File: config.mk
export PLATFORM = asap7
export DESIGN_NAME = qam16_frame_sched
export DESIGN_NICKNAME = d
export VERILOG_FILES = /design/src/rtl/qam16_tx_pkg.sv /design/src/rtl/qam16_sym_timer.sv /design/src/rtl/qam16_frame_sched.sv
export SDC_FILE = /design/constraint.sdc
export NUM_CORES = 1
export LEC_CHECK = 0
export ABC_AREA = 1
export BUFFER_PORTS_ARGS = -buffer_cell BUFx2_ASAP7_75t_R
export CAP_MARGIN = 25
export CORE_MARGIN = 2.5
export CORE_UTILIZATION = 49
export CORNER = TC
export CTS_CLUSTER_DIAMETER = 25
export DETAILED_ROUTE_END_ITERATION = 6
export PLACE_DENSITY_LB_ADDON = 0.05
export SYNTH_ARGS = -nofsm -noshare
export SYNTH_HDL_FRONTEND = slang
export SYNTH_HIERARCHICAL = 1
export SYNTH_MINIMUM_KEEP_SIZE = 0
export SYNTH_SLANG_ARGS = --single-unit
File: constraint.sdc
# times in ps, capacitances in fF
create_clock -name CLK_50M -period 365 [get_ports CLK_50M]
set_input_delay 73 -clock CLK_50M [delete_from_list [all_inputs] [get_ports CLK_50M]]
set_output_delay 73 -clock CLK_50M [all_outputs]
set_load 0.5 [all_outputs]
File: src/rtl/qam16_tx_pkg.sv
// Shared types and constants for the 16-QAM frame scheduler.
// Latency: n/a (package only).
// Backpressure: n/a (package only).
package qam16_tx_pkg;

    typedef enum logic [1:0] {
        IDLE     = 2'd0,
        PREAMBLE = 2'd1,
        HEADER   = 2'd2,
        PAYLOAD  = 2'd3
    } tx_state_t;

    localparam logic [3:0] SYM_PRE_EVEN = 4'h3;
    localparam logic [3:0] SYM_PRE_ODD  = 4'hC;
    localparam logic [3:0] SYM_IDLE     = 4'h0;

    // x^7 + x^6 + 1: feedback is the XOR of state bits 6 and 5
    localparam logic [6:0] LFSR_SEED = 7'h7F;
    localparam logic [6:0] LFSR_TAPS = 7'h60;

    // Either reseed, or advance the LFSR by one symbol (4 shifts).
    // The low nibble of the advanced state is the keystream for that symbol.
    function automatic logic [6:0] lfsr_next(input logic [6:0] s, input logic reseed);
        logic [6:0] r;
        r = s;
        for (int i = 0; i < 4; i++) begin
            r = {r[5:0], ^(r & LFSR_TAPS)};
        end
        return reseed ? LFSR_SEED : r;
    endfunction

endpackage

File: src/rtl/qam16_sym_timer.sv
// Free-running symbol timer, counts 0..CLK_DIV-1 and flags the last count.
// Latency: tick is combinational from the counter; first tick CLK_DIV-1 cycles after reset.
// Backpressure: none, never stalls.
module qam16_sym_timer #(
    parameter int unsigned CLK_DIV = 2000
) (
    input  logic CLK_50M,
    input  logic RST_n,
    output logic tick
);

    localparam logic [15:0] LAST = 16'(CLK_DIV - 1);

    logic [15:0] cnt_q;

    // wrap at CLK_DIV-1, runs in every scheduler state
    always_ff @(posedge CLK_50M or negedge RST_n) begin
        if (!RST_n) begin
            cnt_q <= 16'd0;
        end else if (cnt_q == LAST) begin
            cnt_q <= 16'd0;
        end else begin
            cnt_q <= cnt_q + 16'd1;
        end
    end

    assign tick = (cnt_q == LAST);

endmodule

File: src/rtl/qam16_frame_sched.sv
// Frame scheduler: preamble, 2-symbol header (seq), payload; optional scrambler via QAM16_SCRAMBLER_EN.
// Latency: symbol decided on timer tick, presented with sym_stb one cycle later.
// Backpressure: source is polled once per payload slot; missing data becomes a fill symbol.
module qam16_frame_sched #(
    parameter int unsigned CLK_DIV      = 2000,
    parameter int unsigned PREAMBLE_LEN = 8,
    parameter int unsigned PAYLOAD_LEN  = 32
) (
    input  logic       CLK_50M,
    input  logic       RST_n,
    input  logic       start,
    input  logic       src_valid,
    input  logic [3:0] src_data,
    output logic       src_ready,
    output logic       sym_stb,
    output logic [3:0] sym_data,
    output logic       tx_active,
    output logic       tx_done,
    output logic       underrun
);

    import qam16_tx_pkg::*;

    localparam logic [7:0] PRE_LAST = 8'(PREAMBLE_LEN - 1);
    localparam logic [7:0] PAY_LAST = 8'(PAYLOAD_LEN - 1);

    tx_state_t  state_q, state_nxt;
    logic [7:0] cnt_q, cnt_nxt;
    logic [7:0] seq_q, seq_nxt;
    logic [3:0] data_nxt;
    logic [3:0] raw_sym;
    logic [3:0] pay_sym;
    logic       active_nxt;
    logic       done_nxt;
    logic       under_nxt;
    logic       frame_start;
    logic       tick;

    qam16_sym_timer #(
        .CLK_DIV (CLK_DIV)
    ) u_timer (
        .CLK_50M (CLK_50M),
        .RST_n   (RST_n),
        .tick    (tick)
    );

    // an absent source symbol becomes the fill symbol
    assign raw_sym = src_valid ? src_data : SYM_IDLE;

`ifdef QAM16_SCRAMBLER_EN
    logic [6:0] lfsr_q;
    logic [6:0] lfsr_adv;

    assign lfsr_adv = lfsr_next(lfsr_q, 1'b0);
    assign pay_sym  = raw_sym ^ lfsr_adv[3:0];

    // reseed on every frame start, advance one symbol per payload slot
    always_ff @(posedge CLK_50M or negedge RST_n) begin
        if (!RST_n) begin
            lfsr_q <= LFSR_SEED;
        end else if (frame_start || (tick && state_q == PAYLOAD)) begin
            lfsr_q <= lfsr_next(lfsr_q, frame_start);
        end
    end
`else
    assign pay_sym = raw_sym;
`endif

    // state register
    always_ff @(posedge CLK_50M or negedge RST_n) begin
        if (!RST_n) begin
            state_q <= IDLE;
        end else begin
            state_q <= state_nxt;
        end
    end

    // next symbol and frame bookkeeping, evaluated only on the tick cycle;
    // state names the kind of symbol the next tick will emit
    always_comb begin
        state_nxt   = state_q;
        cnt_nxt     = cnt_q;
        seq_nxt     = seq_q;
        data_nxt    = sym_data;
        active_nxt  = tx_active;
        done_nxt    = 1'b0;
        under_nxt   = underrun;
        frame_start = 1'b0;
        src_ready   = 1'b0;
        if (tick) begin
            case (state_q)
                IDLE: begin
                    if (start) begin
                        frame_start = 1'b1;
                        data_nxt    = SYM_PRE_EVEN;
                        active_nxt  = 1'b1;
                        cnt_nxt     = 8'd1;
                        state_nxt   = PREAMBLE;
                    end else begin
                        data_nxt   = SYM_IDLE;
                        active_nxt = 1'b0;
                    end
                end
                PREAMBLE: begin
                    // cnt 0 here only on a back-to-back frame entered from PAYLOAD
                    frame_start = (cnt_q == 8'd0);
                    data_nxt    = cnt_q[0] ? SYM_PRE_ODD : SYM_PRE_EVEN;
                    active_nxt  = 1'b1;
                    if (cnt_q == PRE_LAST) begin
                        cnt_nxt   = 8'd0;
                        state_nxt = HEADER;
                    end else begin
                        cnt_nxt = cnt_q + 8'd1;
                    end
                end
                HEADER: begin
                    if (cnt_q == 8'd0) begin
                        data_nxt = seq_q[7:4];
                        cnt_nxt  = 8'd1;
                    end else begin
                        data_nxt  = seq_q[3:0];
                        cnt_nxt   = 8'd0;
                        state_nxt = PAYLOAD;
                    end
                end
                PAYLOAD: begin
                    src_ready = 1'b1;
                    data_nxt  = pay_sym;
                    if (!src_valid) begin
                        under_nxt = 1'b1;
                    end
                    if (cnt_q == PAY_LAST) begin
                        done_nxt  = 1'b1;
                        seq_nxt   = seq_q + 8'd1;
                        cnt_nxt   = 8'd0;
                        state_nxt = start ? PREAMBLE : IDLE;
                    end else begin
                        cnt_nxt = cnt_q + 8'd1;
                    end
                end
                default: begin
                    state_nxt = IDLE;
                    cnt_nxt   = 8'd0;
                end
            endcase
            if (frame_start) begin
                under_nxt = 1'b0;
            end
        end
    end

    // registered outputs and counters; strobe trails the tick by one cycle
    always_ff @(posedge CLK_50M or negedge RST_n) begin
        if (!RST_n) begin
            cnt_q     <= 8'd0;
            seq_q     <= 8'd0;
            sym_stb   <= 1'b0;
            sym_data  <= SYM_IDLE;
            tx_active <= 1'b0;
            tx_done   <= 1'b0;
            underrun  <= 1'b0;
        end else begin
            cnt_q     <= cnt_nxt;
            seq_q     <= seq_nxt;
            sym_stb   <= tick;
            sym_data  <= data_nxt;
            tx_active <= active_nxt;
            tx_done   <= done_nxt;
            underrun  <= under_nxt;
        end
    end

endmodule

==> results of run 1 <==
[cells by family (layout without fill, tap and decap cells)]
logic type / Yosys count / count (layout)
simple gates: 123 / 123
buf+inv: 52 / 89
compound gates: 51 / 51
flops: 42 / 42
xor+xnor: 15 / 15
other cells: 2 / 42
[worst max-delay path: cells and delay by family, from the launching register on]
family / cells / cell delay [ps]
and+or+nand+nor: 5 / 103
DFF: 1 / 72
buffers and inverters: 2 / 44
[metal layers]
metal	track usage	share of wire	wire, um
M2	0.0884	0.37	252
M3	0.0881	0.52	355
M4	0.0205	0.098	67
M5	0.0100	0.015	10
M6	0	0	0
M7	0	0	0
[Yosys cell counts]
| cell type | number |
|---|---|
| DFFASRHQNx1 | 42 |
| NAND3x1 | 9 |
| OR3x1 | 6 |
| AOI21x1 | 21 |
| OR2x2 | 2 |
| OA21x2 | 4 |
| XOR2x2 | 13 |
| OAI21x1 | 10 |
| NOR2x1 | 29 |
| BUFx6f | 5 |
| INVx2 | 3 |
| NOR3x1 | 8 |
| TIEHIx1 | 2 |
| BUFx12f | 2 |
| AND2x4 | 4 |
| XOR2x1 | 2 |
| NOR2x2 | 8 |
| AO21x1 | 7 |
| AO32x1 | 2 |
| AOI22x1 | 1 |
| INVx1 | 40 |
| AND2x2 | 8 |
| OR4x1 | 1 |
| OAI22x1 | 2 |
| AO21x2 | 2 |
| NAND2x1 | 31 |
| AND4x1 | 2 |
| AND3x4 | 3 |
| AND3x1 | 10 |
| NAND2x2 | 2 |
| AOI211x1 | 2 |
| BUFx3 | 2 |
[area by class of cell]
| type | instances | area, sq um |
|---|---|---|
| timing repair buffer | 38 | 3.15 |
| clock buffer | 7 | 0.773 |
| sequential | 42 | 15.9 |
| tie | 42 | 1.84 |
| tap | 66 | 1.92 |
| fill | 467 | 33.7 |
| clock inverter | 1 | 0.0729 |
| inverter | 43 | 1.92 |
| multi-input combinational | 189 | 21.5 |
[where the power goes]
| part | switching, W | internal, W | total [W] | leakage, nW |
|---|---|---|---|---|
| sequential | 0 | 0.0000857 | 0.0000857 | 6.78 |
| combinational | 0.00000646 | 0.00000102 | 0.00000752 | 31.0 |
| clock | 0.0000459 | 0.0000380 | 0.0000839 | 1.03 |
| total | 0.0000524 | 0.000125 | 0.000177 | 38.8 |
[cell usage in the layout, fill, tap and decap left out, types with 3 or more instances in the layout]
cell type	count
OR3x1	6
NOR2x2	8
OAI21x1	10
XOR2x2	13
NAND3x1	9
AND2x4	4
TIEHIx1	42
INVx2	3
AO21x1	7
BUFx2	21
AND2x2	8
DFFASRHQNx1	42
AND3x4	3
AOI21x1	21
BUFx3	21
NOR3x1	8
INVx1	40
AND3x1	10
NOR2x1	29
NAND2x1	31
OA21x2	4
[sequential cells by signal, indices dropped and copies added, names as in the netlist, 2 cells and up]
name	cells
cnt_q	8
seq_q	8
state_q	2
sym_data	4
u_timer/cnt_q	16
[through the flow]
stage | instances | utilization | cell area (sq um) | power, W | setup slack [ps]
3_5_place_dp | 407 | 0.558 | 45.1 | 0.0000966 | 24.5
5_1_grt | 428 | 0.583 | 47.1 | 0.000185 | 1.46
2_1_floorplan | 325 | - | 42.6 | 0.0000924 | 11.8
4_1_cts | 420 | 0.573 | 46.3 | 0.000179 | 0.167
6_report | 428 | 0.583 | 47.1 | 0.000177 | 15.3
3_3_place_gp | 407 | 0.558 | 45.1 | 0.0000966 | 26.9
[path summary, 6_finish.rpt]
check                             startpoint               end  slack (ps)  depth (start not counted)
min in group CLK_50M               src_valid          underrun          46                          3
setup / recovery           u_timer/cnt_q[12]         src_ready          15                          7
hold / removal                         RST_n  u_timer/cnt_q[1]          44                          1
hold reg to reg             u_timer/cnt_q[0]  u_timer/cnt_q[0]          57                          0
max in group asynchronous              RST_n       sym_data[1]         274                          1
setup reg to reg           u_timer/cnt_q[12]        state_q[0]          28                         11
[timing repair]
action	in CTS	in global routing
gates resized for setup	0	1
setup buffers	5	8
hold endpoints to repair	0	0
endpoints found under the setup margin	1	1
pin swaps	0	3
==> metrics.csv, run 1 <==
metric;value;unit
status;completed;
maximum vdd drop;0.00137;V
die height;14.1;um
cts-stage hold buffer count;0;
worst path cell trace;NAND2x1 -> NOR3x1 -> NAND2x1 -> NOR3x1 -> BUFx6f -> AND2x4 -> BUFx2;
Core Region;80.8;sq um
synthesis-to-finish area growth;15.3;%
CP Capture Type;output pin;
setup violators final;0;
violation count after the first detailed-route iteration;63;
average wire per standard cell;1.60;um
fin. max-slew vios;0;
CTS clock-pin slew for the worst setup and hold paths;41;ps
# rows;33;
RSZ-0062 raised after global routing;false;
Die X;14.1;um
largest net degree at the start of global routing;43;
Worst EP arrival;277;ps
# DRC;0;
CTS buffer count;5;
area of the mapped netlist;40.9;sq um
Critical Path RT;292;ps
synth warn;33;
setup tns final;0;ps
vias in the first global route;2255;
CTS tree;built;
die area;200;sq um
clk sinks;42;
root buf cell;BUFx2;
Rel. slew slack;0.385;
RD Place Congestion;0.542;
Synth top area share;0.390;
post-synthesis xor/xnor area fraction;0.0596;
Skew-Pair Late Insertion Delay;56;ps
Overflow after GRT;0;
compound-gate portion of the synthesized area;0.143;
Startpoint Class;flip-flop;
final period utilization;0.958;
Syn Area/Cell;0.143;sq um
fmax;2.86;GHz
adder-cell share of the synthesized area;0;
min Tclk post-route;350;ps
FF+latch count, synth;42;
Fin Hold WS;44.4;ps
simple logic cell fraction of the synthesized area;0.323;
Least-Margin Pin Slew;197;ps
antenna cells;0;
biggest area consumer among synthesized cells;DFFASRHQNx1;
number of top-level pins;17;
critical path class;flip-flop to output pin;
global-route wire length before repair;1.10;mm
Tot GR Track Use;0.0427;
Final ANT Viol Nets;0;
Vias;2542;
Hold Fails Final Rpt;0;
largest family of logic cells by synthesized area;simple AND/OR/NAND/NOR gates;
Synth area leaders;DFFASRHQNx1, NAND2x1, NOR2x1;
static leakage;38.8;nW
Hold Path Class;primary input to async pin;
PwrDens;3760;mW/mm^2
port buffer count;16;
drt first pass iters;4;
Mapped Cells;285;
WL final;685;um
via density per instance;5.94;
CTS max path bufs;2;
Starting Density;0.506;
max incr delay on CP;72;ps
Max Cap Viol;0;
dpl hpwl;535;um
CP max-delay cell;DFFASRHQNx1;
htree depth;2;
Max FO, Critical Path;4;
Seq/Total Area, Yosys;0.390;
clock skew;6.24;ps
Final nets;369;
Netlist cell types;32;
layout cell share with drive strength beyond 1;0.262;
Note: power is estimated with default switching activity, not from simulation.
==> inputs of run 2 (changes only) <==
Settings changed: SYNTH_HIERARCHICAL 1 to unset, SYNTH_MINIMUM_KEEP_SIZE 0 to unset.
==> run 2 against run 1 <==
Critical path depth shrank 1. Area after synthesis shrank 1.1%. Core utilization grew 1.7 points. Sequential share of layout area grew 0.26 points. Largest cell class unchanged. Sequential power shrank 3.6%. Setup slack gained 5.1 ps. Flip-flop and latch count is the same. Power shrank 4.6%. Wire length grew 3.2%. Fmax grew 1.5%. Combinational power grew 26%. Via count shrank 0.71%.
==> metrics.csv, run 2 <==
metric;value;unit;change
Seq/Total Area, Yosys;0.394;;was 0.390
CTS buffer count;5;;unchanged
global-route wire length before repair;1.18;mm;was 1.10 mm
Reg with most FFs;u_timer.cnt_q;;was u_timer/cnt_q
WL final;707;um;was 685 um
Synth top area share;0.394;;was 0.390
Hold Path Class;primary input to async pin;;unchanged
Max FO, Critical Path;5;;was 4
count leader, synth;INVx1;;was DFFASRHQNx1
layout cell share with drive strength beyond 1;0.251;;was 0.262
PwrDens;3620;mW/mm^2;was 3760 mW/mm^2
top post-synthesis cells by count;INVx1, DFFASRHQNx1, NAND2x1;;was DFFASRHQNx1, INVx1, NAND2x1
via density per instance;5.80;;was 5.94
dpl hpwl;555;um;was 535 um
DP Worst Slack;57.8;ps;was 24.5 ps
Max Cap Viol;0;;unchanged
Synth async-reset ratio;1.00;;unchanged
top_reg_cell synth;DFFASRHQNx1;;unchanged
Mapped Cells;296;;was 285
Core Region;77.9;sq um;was 80.8 sq um
Skew-Pair Late Insertion Delay;57;ps;was 56 ps
die height;14.1;um;about the same
Syn Area/Cell;0.136;sq um;was 0.143 sq um
RD Place Congestion;0.556;;was 0.542
Rel. slew slack;0.423;;was 0.385
clk sinks;42;;unchanged
CTS max path bufs;2;;unchanged
post-route worst setup slack;20.4;ps;was 15.3 ps
area of the mapped netlist;40.4;sq um;was 40.9 sq um
Filler Cells Inserted;460;;was 467
largest net degree at the start of global routing;43;;unchanged
Hold Fails Final Rpt;0;;unchanged
Tot GR Track Use;0.0458;;was 0.0427
post-synthesis xor/xnor area fraction;0.0754;;was 0.0596
number of top-level pins;17;;unchanged
CTS tree;built;;unchanged
max reg flops;16;;unchanged
RSZ-0062 raised after global routing;false;;unchanged
adder-cell share of the synthesized area;0;;unchanged
largest family of logic cells by synthesized area;simple AND/OR/NAND/NOR gates;;unchanged
Least-Margin Pin Slew;185;ps;was 197 ps
drt first pass iters;4;;unchanged
Final ANT Viol Nets;0;;unchanged
CP Capture Type;output pin;;unchanged
Netlist cell types;28;;was 32
Die X;14.1;um;about the same
Final nets;378;;was 369
Vias;2524;;was 2,542
Starting Density;0.519;;was 0.506
root buf cell;BUFx2;;unchanged
Startpoint Class;flip-flop;;unchanged
compound-gate portion of the synthesized area;0.129;;was 0.143
static leakage;37.5;nW;was 38.8 nW
clock skew;5.77;ps;was 6.24 ps
maximum vdd drop;0.00138;V;was 0.00137 V
average wire per standard cell;1.63;um;was 1.60 um
synth warn;1;;was 33
Overflow after GRT;0;;unchanged
critical path class;flip-flop to output pin;;unchanged
# rows;32;;was 33
setup violators final;0;;unchanged
setup tns final;0;ps;unchanged
fin. max-slew vios;0;;unchanged
port buffer count;16;;unchanged
die area;198;sq um;was 200 sq um
synthesis-to-finish area growth;15.7;%;was 15.3%
Critical Path RT;292;ps;about the same
htree depth;2;;unchanged
FF+latch count, synth;42;;unchanged
commonest non-fill, non-tap cell in the layout;INVx1;;
antenna cells;0;;unchanged
status;completed;;unchanged
CTS clock-pin slew for the worst setup and hold paths;42;ps;was 41 ps
vias in the first global route;2418;;was 2,255
simple logic cell fraction of the synthesized area;0.332;;was 0.323
Worst EP arrival;272;ps;was 277 ps
# DRC;0;;unchanged
most frequent cells in the layout;INVx1, DFFASRHQNx1, TIEHIx1;;was DFFASRHQNx1, TIEHIx1, INVx1
fmax;2.90;GHz;was 2.86 GHz
Top Registers;u_timer.cnt_q: 16 flops, cnt_q: 8 flops, seq_q: 8 flops;;was u_timer/cnt_q: 16 flops, cnt_q: 8 flops, seq_q: 8 flops
final period utilization;0.944;;was 0.958
violation count after the first detailed-route iteration;78;;was 63
biggest area consumer among synthesized cells;DFFASRHQNx1;;unchanged
min Tclk post-route;345;ps;was 350 ps
Synth area leaders;DFFASRHQNx1, NAND2x1, NOR2x1;;unchanged
[run 2: timing repair]
action	4_1_cts	5_1_grt
endpoints found under the setup margin	1	1
hold endpoints to repair	0	0
gates resized for setup	1	1
hold buffers	0	0
setup buffers	3	6
[run 2: report_power, final]
group / switching [W] / leakage [nW] / internal, W / total, W
Combinational: 0.00000786 / 30.0 / 0.00000159 / 0.00000947
Sequential: 0 / 6.58 / 0.0000826 / 0.0000826
Clock: 0.0000483 / 0.878 / 0.0000286 / 0.0000769
Total: 0.0000562 / 37.5 / 0.000113 / 0.000169
[run 2: cell type report]
| class | instances | area [sq um] | share of cell area |
|---|---|---|---|
| repair buffers | 30 | 2.39 | 0.0512 |
| clock buffers | 6 | 0.569 | 0.0122 |
| tie cells | 42 | 1.84 | 0.0393 |
| well taps | 64 | 1.87 | 0.0399 |
| multi-input cells | 200 | 21.8 | 0.466 |
| flip-flops and latches | 42 | 15.9 | 0.341 |
| inverters | 49 | 2.19 | 0.0468 |
| clock inverters | 2 | 0.190 | 0.00405 |
[run 2: stage by stage]
| step | area [sq um] | hold WS (ps) | utilization | instances | total power (W) |
|---|---|---|---|---|---|
| 6_report | 46.7 | 45.8 | 0.600 | 435 | 0.000169 |
| 5_1_grt | 46.7 | 46.0 | 0.600 | 435 | 0.000175 |
| 4_1_cts | 46.2 | 47.8 | 0.592 | 429 | 0.000171 |
| 3_5_place_dp | 45.1 | 57.1 | 0.579 | 418 | 0.0000953 |
| 3_3_place_gp | 45.1 | 56.0 | 0.579 | 418 | 0.0000953 |
| 2_1_floorplan | 42.2 | 51.8 | - | 337 | 0.0000910 |
[run 2: path summary, 6_finish.rpt]
check | start | end | slack, ps | cells after the start
worst max-delay path | u_timer.cnt_q[0] | src_ready | 20 | 6
worst min-delay path | RST_n | tx_done | 46 | 1
worst max register to register | u_timer.cnt_q[15] | seq_q[0] | 53 | 8
worst min register to register | seq_q[4] | seq_q[4] | 54 | 1
max in group asynchronous | RST_n | u_timer.cnt_q[1] | 279 | 1
min in group CLK_50M | src_data[1] | sym_data[1] | 49 | 5
[run 2: layer usage]
layer  global-route usage  routed length, um  vias up
M5                0.00960                 10        0
M3                 0.0867                331       92
M1                      -                  -     1029
M7                      0                  0        -
M4                 0.0201                 61       13
M2                  0.107                304     1390
M6                      0                  0        0
[run 2: logic make-up after synthesis]
kind of cell	count (synthesis)
and+or+nand+nor	133
buffers and inverters	53
AOI/OAI and AO/OA	48
DFF	42
xor gates and xnor gates	19
other	1
[run 2: critical path, stage by stage, from the launching register on]
cell	delay [ps]
DFFASRHQNx1	79
NOR2x2	25
NAND2x2	22
NOR2x2	23
NAND2x2	24
NOR2x2	16
BUFx2	23
